`config.mk`:
```
export PLATFORM = asap7
export DESIGN_NAME = mantissa_multiplier_seq
export DESIGN_NICKNAME = d
export VERILOG_FILES = /design/src/rtl/fp_mul_pkg.sv /design/src/rtl/mant_pp_gen.sv /design/src/rtl/mantissa_multiplier_seq.sv
export SDC_FILE = /design/constraint.sdc
export NUM_CORES = 1
export LEC_CHECK = 0
export BUFFER_PORTS_ARGS = -buffer_cell BUFx3_ASAP7_75t_R
export CAP_MARGIN = 25
export CORE_ASPECT_RATIO = 1.75
export CORE_MARGIN = 1
export CORE_UTILIZATION = 40
export CORNER = BC
export DETAILED_ROUTE_END_ITERATION = 10
export PLACE_DENSITY = 0.66
export SKIP_CTS_REPAIR_TIMING = 1
export SLEW_MARGIN = 20
export SYNTH_ARGS = -nofsm -noshare
export SYNTH_HDL_FRONTEND = slang
export SYNTH_SLANG_ARGS = --single-unit
```
`constraint.sdc`:
```
# times in ps, capacitances in fF
create_clock -name clk -period 720 [get_ports clk]
set_input_delay 108 -clock clk [delete_from_list [all_inputs] [get_ports clk]]
set_output_delay 108 -clock clk [all_outputs]
set_load 0.5 [all_outputs]
```
`src/rtl/fp_mul_pkg.sv`:
```
// Shared constants and types for the FP multiply mantissa datapath.
package fp_mul_pkg;

    localparam int MANT_W = 24;
    localparam int PROD_W = 2 * MANT_W;

    typedef enum logic [1:0] {
        IDLE,
        BUSY,
        DONE
    } mul_state_t;

    function automatic int calcIter(input int width, input int bitsPerCycle);
        return width / bitsPerCycle;
    endfunction

endpackage

```
`src/rtl/mant_pp_gen.sv`:
```
// Combinational partial product: multiplicand times one small multiplier digit.
module mant_pp_gen
    import fp_mul_pkg::*;
#(
    parameter int WIDTH = MANT_W,
    parameter int BITS  = 2
) (
    input  logic [WIDTH-1:0]      multiplicand,
    input  logic [BITS-1:0]       digit,
    output logic [WIDTH+BITS-1:0] partial
);

    localparam int PP_W = WIDTH + BITS;

    assign partial = PP_W'(multiplicand) * PP_W'(digit);

endmodule

```
`src/rtl/mantissa_multiplier_seq.sv`:
```
// Iterative unsigned mantissa multiplier, BITS_PER_CYCLE multiplier bits per cycle.
// MANT_MUL_ZERO_SKIP_EN: zero operands finish after a single BUSY cycle.
module mantissa_multiplier_seq
    import fp_mul_pkg::*;
#(
    parameter int WIDTH          = MANT_W,
    parameter int BITS_PER_CYCLE = 2
) (
    input  logic                 clk,
    input  logic                 rst,
    input  logic                 in_valid,
    output logic                 in_ready,
    input  logic [WIDTH-1:0]     mant_a,
    input  logic [WIDTH-1:0]     mant_b,
    output logic                 out_valid,
    input  logic                 out_ready,
    output logic [2*WIDTH-1:0]   multiplicationResult
);

    localparam int ITER  = calcIter(WIDTH, BITS_PER_CYCLE);
    localparam int PROD  = 2 * WIDTH;
    localparam int CNT_W = $clog2(ITER + 1);
    localparam int SH_W  = $clog2(PROD);
    localparam int PP_W  = WIDTH + BITS_PER_CYCLE;

    generate
        if (WIDTH % BITS_PER_CYCLE != 0) begin : gBadCfg
            $error("BITS_PER_CYCLE must divide WIDTH");
        end
    endgenerate

    mul_state_t state;
    mul_state_t nextState;

    logic [WIDTH-1:0] opA;
    logic [WIDTH-1:0] opB;
    logic [PROD-1:0]  acc;
    logic [PROD-1:0]  sum;
    logic [PROD-1:0]  ppShifted;
    logic [PP_W-1:0]  pp;
    logic [CNT_W-1:0] cnt;
    logic [SH_W-1:0]  shiftAmt;
    logic             accept;
    logic             lastIter;
    logic             zeroOp;

    assign accept   = in_valid && (state == IDLE);
    assign lastIter = (cnt == CNT_W'(ITER - 1));

`ifdef MANT_MUL_ZERO_SKIP_EN
    assign zeroOp = (cnt == '0) && ((opA == '0) || (opB == '0));
`else
    assign zeroOp = 1'b0;
`endif

    mant_pp_gen #(
        .WIDTH (WIDTH),
        .BITS  (BITS_PER_CYCLE)
    ) uPpGen (
        .multiplicand (opA),
        .digit        (opB[BITS_PER_CYCLE-1:0]),
        .partial      (pp)
    );

    // Digit weight grows by BITS_PER_CYCLE each iteration.
    assign shiftAmt  = SH_W'(cnt) * SH_W'(BITS_PER_CYCLE);
    assign ppShifted = PROD'(pp) << shiftAmt;
    assign sum       = acc + ppShifted;

    always_ff @(posedge clk) begin
        if (rst) begin
            state <= IDLE;
        end else begin
            state <= nextState;
        end
    end

    always_comb begin
        nextState = state;
        unique case (state)
            IDLE: if (in_valid) nextState = BUSY;
            BUSY: if (lastIter || zeroOp) nextState = DONE;
            DONE: if (out_ready) nextState = IDLE;
            default: nextState = IDLE;
        endcase
    end

    always_ff @(posedge clk) begin
        if (rst) begin
            opA                  <= '0;
            opB                  <= '0;
            acc                  <= '0;
            cnt                  <= '0;
            multiplicationResult <= '0;
        end else if (accept) begin
            opA <= mant_a;
            opB <= mant_b;
            acc <= '0;
            cnt <= '0;
        end else if (state == BUSY) begin
            opB <= opB >> BITS_PER_CYCLE;
            cnt <= cnt + CNT_W'(1);
            acc <= sum;
            if (zeroOp) begin
                multiplicationResult <= '0;
            end else if (lastIter) begin
                multiplicationResult <= sum;
            end
        end
    end

    assign in_ready  = (state == IDLE);
    assign out_valid = (state == DONE);

endmodule

```
Word level (Yosys, flattened, before mapping)
Index checks and enable logic that the tools add are counted.
W data, S select, Z words.
{ "totals": {"out_inout_bits": 50, "inputBits": 52, "regBits": 150, "word_cells": 29} }
{ "classes": {"shifts": 1, "eq_ne": 6, "add_sub_neg": 2, "n_mux": 6, "bitwise_logic": 1, "n_reduce_logical": 6, "multipliers": 1} }
{ "ops": {"columns": ["operator", "count"], "rows": [
  ["$add A48 B48 Y48", 1],
  ["$mux W24", 2],
  ["$shl A26 B5 Y48", 1],
  ["$mul A24 B2 Y26", 1],
  ["$mux W2", 3],
  ["$pmux W2 S3", 1],
  ["$reduce_and A3 Y1", 2],
  ["$add A4 B1 Y4 const B", 1],
  ["$eq A4 B4 Y1 const B", 1],
  ["$ne A2 B2 Y1 const B", 2],
  ["$eq A2 B1 Y1 const B", 1],
  ["$eq A2 B2 Y1 const B", 1],
  ["$logic_not A2 Y1", 1],
  ["$ne A2 B1 Y1 const B", 1],
  ["$reduce_bool A2 Y1", 1],
  ["$reduce_or A2 Y1", 1],
  ["$logic_and A1 B1 Y1", 1],
  ["$not A1 Y1", 1]
]} }

Logic depth before layout (Yosys ltp)
Gate-level depths: netlist (run 1).
{ "logic_depth": {"depth_word": 4, "ltp_mapped": 27, "ltp_nobuf": 22} }

Modules after synthesis
A second synthesis (run 1) with hierarchy kept.
{ "hier_totals": {"cells_unflattened": 2086, "hier_area_um2": 238.121} }
{ "modules_own_cells": {"columns": ["mod", "cells_each", "instances", "area_each_um2", "seq_area_each_um2"], "rows": [
  ["mantissa_multiplier_seq", 1717, 1, 200.519, 43.740],
  ["mant_pp_gen", 369, 1, 37.602, 0.000]
]} }

Least setup slack after synthesis (run 1)
OpenSTA, ideal clock, no wires.
{ "synth_timing": {"path_type": "register -> register", "start": "reg opB[1]", "end": "reg acc[44]", "setup_slack_ps": 28.0, "period_less_slack_ps": 692.0, "required_ps": 711.2, "path_stages_with_launch": 26, "arrival_time_ps": 683.1, "n_path_buf": 6, "setup_ps": 8.8, "path_cell_list": "DFFHQNx1 > BUFx3 > BUFx2 > BUFx2 > BUFx2 > NOR2x1 > FAx1 > OR3x2 > OA211x2 > OA21x2 > OA21x2 > BUFx6f > OR4x2 > AND5x1 > OR5x2 > AOI211x1 > NOR3x1 > OR5x1 > BUFx3 > OR5x1 > OR4x1 > AO21x2 > AO21x2 > AO21x2 > AND3x1 > OR3x2"} }
{ "synth_via": {"elab_chain_len": 3} }
{ "synth_lines": {"columns": ["element", "line", "text"], "rows": [
  ["from (decl)", "mantissa_multiplier_seq.sv:36", "logic [WIDTH-1:0] opB;"],
  ["from (signal assigned)", "mantissa_multiplier_seq.sv:97", "opB <= mant_b;"],
  ["from (signal assigned)", "mantissa_multiplier_seq.sv:101", "opB <= opB >> BITS_PER_CYCLE;"],
  ["$mul A24 B2 Y26", "mant_pp_gen.sv:15", "assign partial = PP_W'(multiplicand) * PP_W'(digit);"],
  ["$shl A26 B5 Y48", "mantissa_multiplier_seq.sv:67", "assign ppShifted = PROD'(pp) << shiftAmt;"],
  ["$add A48 B48 Y48", "mantissa_multiplier_seq.sv:68", "assign sum = acc + ppShifted;"],
  ["to (signal assigned)", "mantissa_multiplier_seq.sv:103", "acc <= sum;"],
  ["to (decl)", "mantissa_multiplier_seq.sv:37", "logic [PROD-1:0] acc;"]
]} }
No other way between the ends.
A chain may end at the register's enable or synchronous reset.

Worst setup path after layout (run 1)
Ends and elaborated chain as after synthesis.

==> flow_summary.json, run 1 <==
{
  "status": "finished, final reports clean",
  "cts_tree": "built",
  "final_nets": 2201,
  "grt_pass1_wl_mm": 10.58,
  "synth_seq_cells": 150,
  "relSlewSlack": 0.2632,
  "synthArstFlopShare": 0,
  "ys_top_cells_by_count": "INVx1 (168), AO21x1 (155), DFFHQNx1 (150), NAND2x1 (150), OA211x2 (150)",
  "die_area_sq_um": 744.2,
  "total_power_mw": 1.037,
  "synth_top_cell_by_area": "DFFHQNx1",
  "yosys-top-cells-area": "DFFHQNx1 (17%), OA211x2 (6.9%), XNOR2x2 (5.7%), AO21x1 (5.3%), NAND2x1 (5.2%)",
  "fin_crit_sh": 0.9114,
  "num_rows": 123,
  "gp_congestion": 0.6356,
  "synth_fa_ha_area_frac": 0.01560,
  "cp_data_arrival_time_ps": 715,
  "syn_nets": 2211,
  "tightest_slew_ps": 235.8,
  "path_class": "flop to flop",
  "cts_buffer_depth": 2,
  "maxCapViolations": 0,
  "stdcell_count": 2404,
  "root_buffer": "BUFx8",
  "portBuffers": 101,
  "fin_crit_ps": 656.2,
  "antennaDiodeCount": 0,
  "max_freq_mhz": 1524,
  "rsz0062_at_grt": "false",
  "hp-start": "multiplicationResult[42]",
  "hold_ws_ps": 43.79,
  "htree_num_levels": 4,
  "dp_hpwl_mm": 5.618,
  "dieHeight_um": 35.35,
  "synth_top_area_frac": 0.1721,
  "dr_wl_m4_um": 446,
  "final-setup-viol-count": 0,
  "yosysWarningCount": 1,
  "routed_wl_mm": 7.147,
  "grt_pass1_vias": 18996,
  "cellPowerDensity_mw_per_mm2": 3855,
  "ant_nets": 0,
  "max-vdd-ir-drop_v": 0.002279,
  "r2r_start": "opB[1]",
  "worst_ep_required_time_ps": 779,
  "ys_seq_area_frac": 0.1721,
  "path_clk_slew_ps": 12,
  "yosysUniqueCellTypes": 56,
  "wl_m2_mm": 2.190,
  "clock_latency_ps": 71,
  "initial_core_util": 0.4026,
  "grt_max_degree": 91,
  "synth-compound-area-share": 0.3617,
  "crit_chain": "OR2x2 -> OR3x1 -> INVx1 -> FAx1 -> OR3x2 -> OA211x2 -> OA21x2 -> OA21x2 -> OR4x2 -> AND5x1 -> OR5x2 -> AOI211x1 -> NOR3x1 -> OR5x1 -> OR5x1 -> OR4x1 -> AO21x2 -> AO21x2 -> AO21x2 -> AND3x1 -> OR3x2",
  "avgSynthCellArea_sq_um": 0.1179,
  "skew_ps": 16.23,
  "synth_xor_area_frac": 0.07389,
  "end_kind": "flop",
  "first_iter_violations": 538,
  "synthToLayoutAreaGrowth_pct": 5.897,
  "cpMostUsedCell": "AO21x2",
  "power_leakage_nw": 192.6,
  "syn-instance-count": 2155,
  "crit_path_start_kind": "flop",
  "slowest_delay_ps": 51,
  "synth_comb_area_leader": "compound AO/OA/AOI/OAI gates",
  "yosys.area_share.simple": 0.3000,
  "wl_m3_mm": 3.994,
  "avgViaCountPerCell": 8.698,
  "clkSinkCount": 150,
  "final.fill_count": 3158,
  "post-route-util": 0.4263,
  "cp_slowest_cell": "OR5x1",
  "drc": 0,
  "track_usage": 0.1133,
  "yosysMostFrequentCell": "INVx1",
  "io_pins": 102,
  "vias": 20909,
  "die_w_um": 21.05,
  "crit_start": "opB[1]",
  "hold_viol": 0,
  "ys.flop_type": "DFFHQNx1",
  "post-place-cells": 2372,
  "dr.pass1.iters": 5,
  "wl_per_cell_um": 2.973,
  "grt_overflow": 0,
  "slew_violations": 0,
  "drive_gt1_frac": 0.4096,
  "cp-endpoint": "acc[44]",
  "r2r_setup_slack_ps": 64,
  "reg2regPathDepth": 21,
  "hold_path.class": "flop to flop",
  "fin_setup_tns_ps": 0,
  "netlist_area_sq_um": 254.1,
  "cts_buffers": 17,
  "r2r_end": "acc[44]",
  "cp_max_fo": 7,
  "core_area_sq_um": 631.3
}
-- layer usage --
metal,GRT usage,share of wire
M6,0,0.0017
M3,0.2618,0.56
M5,0.05615,0.070
M2,0.2093,0.31
M4,0.01681,0.062
M7,0,0
-- registers in the layout, summed over array words and instances, names as in the netlist --
register	count
cnt	4
opA	24
opB	24
multiplicationResult	48
state	2
acc	48
-- how the worst min path moves through the flow --
stage	to	depth (start not counted)
final	multiplicationResult[42]	2
after CTS	multiplicationResult[42]	2
after floorplan	multiplicationResult[41]	2
after detailed placement	multiplicationResult[42]	2
after global routing	multiplicationResult[42]	2
after global placement	multiplicationResult[41]	2
-- kinds of logic (layout without fill, tap and decap cells) --
family	after synthesis	in the layout
fa+ha+maj	28	28
xor+xnor	117	117
simple gates	817	817
flops	150	150
compound gates	725	725
buf+inv	318	321
-- report_power, final --
group | switching (mW) | internal, mW
sequential | 0.0251 | 0.332
combinational | 0.132 | 0.116
clock | 0.194 | 0.238
-- final cells by class --
| type | count | area (sq um) | share of cell area |
|---|---|---|---|
| multi-input combinational | 1687 | 190.9 | 0.7094 |
| sequential | 150 | 43.74 | 0.1625 |
| clock inverter | 15 | 3.966 | 0.01474 |
| clock buffer | 17 | 5.307 | 0.01972 |
| tap | 246 | 7.173 | 0.02665 |
| timing repair buffer | 120 | 10.56 | 0.03922 |
| inverter | 169 | 7.465 | 0.02774 |
-- stage by stage --
stage                     instance area (sq um)  worst slack, ps
after floorplan                           254.1            28.01
after global placement                    259.9            82.87
after detailed placement                  259.9            76.57
after CTS                                 269.1            75.52
after global routing                      269.1            53.01
final                                     269.1            63.77
-- worst max-delay path: cells and delay by family, from the launching register on --
kind	cells	cell delay, ps
flops	1	42
buf+inv	1	10
fa+ha+maj	1	33
compound gates	7	192
simple gates	12	358
-- cell usage in the layout, fill, tap and decap left out, types with 40 or more instances in the layout --
cell type  Yosys  routed
OR4x1         46      46
INVx1        168     167
AND4x1        40      40
AND2x2       104     104
OA21x2       110     110
OR2x2        102     102
XNOR2x2       90      90
AO21x1       155     155
OA211x2      150     150
OAI21x1       40      40
OR3x1        120     119
BUFx3          5     119
NAND2x1      150     150
NOR2x1        95      95
AND3x1        87      87
DFFHQNx1     150     150
Note: power is estimated with default switching activity, not from simulation.
==> run 2: changes to the inputs <==
==> constraint.sdc (replaced) <==
# times in ps, capacitances in fF
create_clock -name clk -period 720 [get_ports clk]
set_input_delay 144 -clock clk [delete_from_list [all_inputs] [get_ports clk]]
set_output_delay 144 -clock clk [all_outputs]
set_load 0.5 [all_outputs]
==> run 2 against run 1 <==
  * Die area did not move
  * Core utilization barely moved
  * Non-clock buffer count rose by 2
  * Design area barely moved
  * Global-route usage barely moved
  * Critical path type unchanged
  * Largest power group unchanged
==> flow_summary.json, run 2 (same netlist as run 1, synthesis figures left out) <==
{
  "tightest_slew_ps": 185.1,
  "grt_overflow": 0,
  "drive_gt1_frac": 0.4102,
  "root_buffer": "BUFx8",
  "dieHeight_um": 35.35,
  "wl_per_cell_um": 2.960,
  "crit_chain": "OR2x2 -> OR3x1 -> INVx1 -> FAx1 -> OR3x2 -> OA211x2 -> OA21x2 -> OA21x2 -> OR4x2 -> AND5x1 -> OR5x2 -> AOI211x1 -> NOR3x1 -> OR5x1 -> OR5x1 -> OR4x1 -> AO21x2 -> NAND2x1 -> AO21x1 -> XNOR2x2 -> OA211x2",
  "placed_cell_area_sq_um": 259.9,
  "cp_top_family": "simple AND/OR/NAND/NOR gates",
  "end_kind": "flop",
  "hold_path.class": "flop to flop",
  "fin_crit_ps": 648.1,
  "p_sw_frac": 0.3257,
  "antennaDiodeCount": 0,
  "maxCapViolations": 0,
  "io_pins": 102,
  "cellPowerDensity_mw_per_mm2": 3908,
  "seqPwrFrac": 0.340,
  "clockPowerShare": 0.425,
  "dp_hpwl_mm": 5.617,
  "die_w_um": 21.05,
  "track_usage": 0.1131,
  "skew_ps": 14.41,
  "grt_pass1_wl_mm": 10.54,
  "status": "finished, final reports clean",
  "die_area_sq_um": 744.2,
  "fin_setup_tns_ps": 0,
  "total_power_mw": 1.053,
  "portBuffers": 101,
  "slew_violations": 0,
  "final.fill_count": 3178,
  "clkSinkCount": 150,
  "grt_max_degree": 91,
  "first_iter_violations": 534,
  "max_freq_mhz": 1543,
  "grt_pass1_vias": 18859,
  "slowest_delay_ps": 51,
  "p_switching_uw": 342.9,
  "gp_congestion": 0.6309,
  "fin_crit_sh": 0.9001,
  "multi_input_area_sq_um": 190.9,
  "clock_latency_ps": 71,
  "final_area_sq_um": 269.4,
  "routed_wl_mm": 7.121,
  "combPwrFrac": 0.236,
  "synthToLayoutAreaGrowth_pct": 5.995,
  "ant_nets": 0,
  "cts_buffers": 17,
  "max-vdd-ir-drop_v": 0.002537,
  "drc": 0,
  "avgViaCountPerCell": 8.647,
  "final_common_cell": "INVx1",
  "reg_top3": "acc x48, multiplicationResult x48",
  "final_nets": 2203,
  "worst_ep_required_time_ps": 776,
  "path_class": "flop to flop",
  "dr.pass1.iters": 4,
  "seq_area_sq_um": 43.74,
  "rsz0062_at_grt": "false",
  "num_rows": 123,
  "power.internal_uw": 709.7,
  "vias": 20805,
  "cp_data_arrival_time_ps": 704,
  "cts_tree": "built",
  "final_cell_mix": "INVx1 (167), AO21x1 (155), NAND2x1 (150), OA211x2 (150), DFFHQNx1 (150)",
  "hold_viol": 0,
  "htree_num_levels": 4,
  "relSlewSlack": 0.4214,
  "crit_path_start_kind": "flop",
  "path_clk_slew_ps": 12,
  "critPathBufInv": 1,
  "initial_core_util": 0.4026,
  "cts_buffer_depth": 2,
  "core_area_sq_um": 631.3,
  "final-setup-viol-count": 0,
  "cp_slowest_cell": "OR5x1",
  "cp_max_fo": 7,
  "power_leakage_nw": 193.7
}
run 2: path summary, 6_finish.rpt:
check                           startpoint                        to  slack (ps)  depth (start not counted)
hold reg to reg   multiplicationResult[41]  multiplicationResult[41]          44                          2
setup / recovery                    opB[1]  multiplicationResult[32]          72                         21
setup reg to reg                    opB[1]  multiplicationResult[32]          72                         21
hold / removal    multiplicationResult[41]  multiplicationResult[41]          44                          2
run 2: worst reg2reg max path: stages, from the launching register on:
cell	delay [ps]
DFFHQNx1	42
OR2x2	22
OR3x1	21
INVx1	10
FAx1	34
OR3x2	31
OA211x2	33
OA21x2	28
OA21x2	29
OR4x2	44
AND5x1	25
OR5x2	42
AOI211x1	36
NOR3x1	20
OR5x1	51
OR5x1	41
OR4x1	27
AO21x2	21
NAND2x1	12
AO21x1	22
XNOR2x2	27
OA211x2	21
run 2: layout make-up:
type,instances,share of cell area
timing repair buffer,122,0.04157
tap,246,0.02663
sequential,150,0.1624
inverter,169,0.02771
multi-input combinational,1687,0.7088
clock buffer,19,0.02219
clock inverter,13,0.01077
run 2: power by group through the flow:
stage                     clock, mW  sequential, mW  combinational [mW]
after floorplan                   0           0.353               0.229
after global placement            0           0.366               0.243
after detailed placement          0           0.367               0.245
after CTS                     0.452           0.357               0.246
after global routing          0.463           0.358               0.257
final                         0.447           0.357               0.248
run 2: metal layers:
layer	global-route usage	wire length, um
M7	0	6
M6	0	0
M3	0.2587	3911
M2	0.2082	2182
M4	0.01612	484
M5	0.06098	537
run 2: metrics by stage:
stage                       util  hold slack (ps)  setup slack [ps]  instances
after floorplan                -            41.77             28.01       2155
after global placement    0.4117            43.12             84.81       2372
after detailed placement  0.4117            43.47             75.06       2372
after CTS                 0.4257            44.08             66.22       2404
after global routing      0.4267            45.24             56.62       2406
final                     0.4267            44.02             71.93       2406
==> run 3: changes to the inputs <==
--- a/config.mk
+++ b/config.mk
@@ -7,14 +7,16 @@
 export LEC_CHECK = 0
 export BUFFER_PORTS_ARGS = -buffer_cell BUFx3_ASAP7_75t_R
 export CAP_MARGIN = 25
+export CELL_PAD_IN_SITES_DETAIL_PLACEMENT = 1
+export CELL_PAD_IN_SITES_GLOBAL_PLACEMENT = 2
 export CORE_ASPECT_RATIO = 1.75
 export CORE_MARGIN = 1
 export CORE_UTILIZATION = 40
 export CORNER = BC
 export DETAILED_ROUTE_END_ITERATION = 10
-export PLACE_DENSITY = 0.66
+export PLACE_DENSITY = 0.9
 export SKIP_CTS_REPAIR_TIMING = 1
-export SLEW_MARGIN = 20
+export SLEW_MARGIN = 30
 export SYNTH_ARGS = -nofsm -noshare
 export SYNTH_HDL_FRONTEND = slang
 export SYNTH_SLANG_ARGS = --single-unit
==> run 3 against run 2 <==
  * Hold slack got worse by 0.49 ps
  * Sequential power is essentially flat
  * Power grew 1.4%
  * Clock skew fell by 1.5 ps
  * Critical path depth is 3 lower
  * Combinational power about the same
  * Worst setup slack got worse by 20 ps
  * Global-route usage increased by 0.68 points
  * Sequential share of layout area hardly changed
  * Via count rose by 0.85%
  * Critical endpoint is now acc[39]
==> flow_summary.json, run 3 (same netlist as run 1, synthesis figures left out) <==
{
  "status": "finished, final reports clean",
  "cp_data_arrival_time_ps": 726,
  "drc": 0,
  "r2r_setup_slack_ps": 52,
  "wl_per_cell_um": 3.146,
  "die_w_um": 21.05,
  "final.fill_count": 4044,
  "dr_wl_m4_um": 412,
  "vias": 20982,
  "path_class": "flop to flop",
  "clkSinkCount": 150,
  "hold_viol": 0,
  "root_buffer": "BUFx8",
  "slowest_delay_ps": 52,
  "maxCapViolations": 0,
  "power_leakage_nw": 195.3,
  "end_kind": "flop",
  "synthToLayoutAreaGrowth_pct": 6.179,
  "worst_ep_required_time_ps": 778,
  "hold_ws_ps": 43.53,
  "clock_latency_ps": 72,
  "wl_m3_mm": 4.316,
  "final_common_cell": "INVx1",
  "dp_hpwl_mm": 5.953,
  "max-vdd-ir-drop_v": 0.002304,
  "gp_congestion": 0.6540,
  "io_pins": 102,
  "crit_path_start_kind": "flop",
  "skew_ps": 12.93,
  "cts_buffer_depth": 2,
  "tightest_slew_ps": 178.1,
  "reg_top3": "acc x48, multiplicationResult x48",
  "r2r_start": "opB[0]",
  "rsz0062_at_grt": "false",
  "first_iter_violations": 525,
  "cts_buffers": 17,
  "path_clk_slew_ps": 14,
  "die_area_sq_um": 744.2,
  "fin_crit_ps": 668.4,
  "grt_overflow": 0,
  "grt_pass1_vias": 19426,
  "fin_setup_tns_ps": 0,
  "final-setup-viol-count": 0,
  "grt_max_degree": 91,
  "max_freq_mhz": 1496,
  "final_cell_mix": "INVx1 (167), AO21x1 (155), NAND2x1 (150), OA211x2 (150), DFFHQNx1 (150)",
  "cts_tree": "built",
  "cp_slowest_cell": "OR5x1",
  "ant_nets": 0,
  "slew_violations": 0,
  "cellPowerDensity_mw_per_mm2": 3957,
  "relSlewSlack": 0.4434,
  "cp_top_family": "compound AO/OA/AOI/OAI gates",
  "initial_core_util": 0.4026,
  "cp_max_fo": 59,
  "total_power_mw": 1.068,
  "critPathBufInv": 2,
  "portBuffers": 101,
  "final_nets": 2204,
  "hold_path.class": "flop to flop",
  "crit_chain": "BUFx3 -> INVx5 -> OA211x2 -> OR5x1 -> AO22x1 -> OA211x2 -> OR3x1 -> NAND2x1 -> AOI221x1 -> NAND3x1 -> AO33x2 -> XNOR2x2 -> OR4x1 -> OR3x1 -> OA211x2 -> OAI21x1 -> XNOR2x2 -> OA21x2",
  "htree_num_levels": 4,
  "track_usage": 0.1199,
  "wl_m2_mm": 2.370,
  "dieHeight_um": 35.35,
  "core_area_sq_um": 631.3,
  "routed_wl_mm": 7.573,
  "fin_crit_sh": 0.9283,
  "drive_gt1_frac": 0.4105,
  "antennaDiodeCount": 0,
  "avgViaCountPerCell": 8.717,
  "dr.pass1.iters": 4,
  "cpMostUsedCell": "OA211x2",
  "crit_start": "opB[0]",
  "num_rows": 123,
  "grt_pass1_wl_mm": 11.05,
  "hp-start": "multiplicationResult[41]"
}
==> run 3: path summary, 6_finish.rpt <==
| kind | endpoint | cells after the start |
|---|---|---|
| worst max-delay path | acc[39] | 18 |
| worst min-delay path | multiplicationResult[41] | 2 |
| worst max register to register | acc[39] | 18 |
| worst min register to register | multiplicationResult[41] | 2 |
==> run 3: cell type report <==
class,count,area [sq um],share of cell area
Inverter,169,7.465,0.02766
Clock buffer,20,6.415,0.02377
Clock inverter,12,2.377,0.008807
Multi-Input combinational cell,1687,190.9,0.7075
Sequential cell,150,43.74,0.1621
Tap cell,246,7.173,0.02658
Timing Repair Buffer,123,11.75,0.04355
==> run 3: per-stage QoR <==
stage	setup WS (ps)	instance area (sq um)	std cells	utilization
detailed placement	64.45	259.8	2371	0.4116
finish	51.64	269.8	2407	0.4275
floorplan	28.01	254.1	2155	-
CTS	61.94	268.6	2403	0.4255
global placement	74.50	259.8	2371	0.4116
global route	41.37	269.8	2407	0.4275
==> run 3: layer usage <==
metal | track usage | share of wire | up-vias
M5 | 0.05392 | 0.062 | 0
M6 | 0 | 0 | 0
M2 | 0.2150 | 0.31 | 11857
M3 | 0.2871 | 0.57 | 1073
M4 | 0.01660 | 0.054 | 207
M1 | - | - | 7845
M7 | 0 | 0 | -
==> run 3: tightest hold or removal path, delay by kind of cell (launching register included) <==
| kind | cells | cell delay, ps |
|---|---|---|
| flip-flops | 1 | 37 |
| AND/OR/NAND/NOR | 1 | 13 |
| AO/OA/AOI/OAI | 1 | 5 |
==> run 3: power by group <==
part | switching [mW] | total (mW) | internal (mW)
Clock | 0.180 | 0.459 | 0.279
Sequential | 0.0253 | 0.358 | 0.333
Combinational | 0.134 | 0.251 | 0.117
Total | 0.339 | 1.07 | 0.728
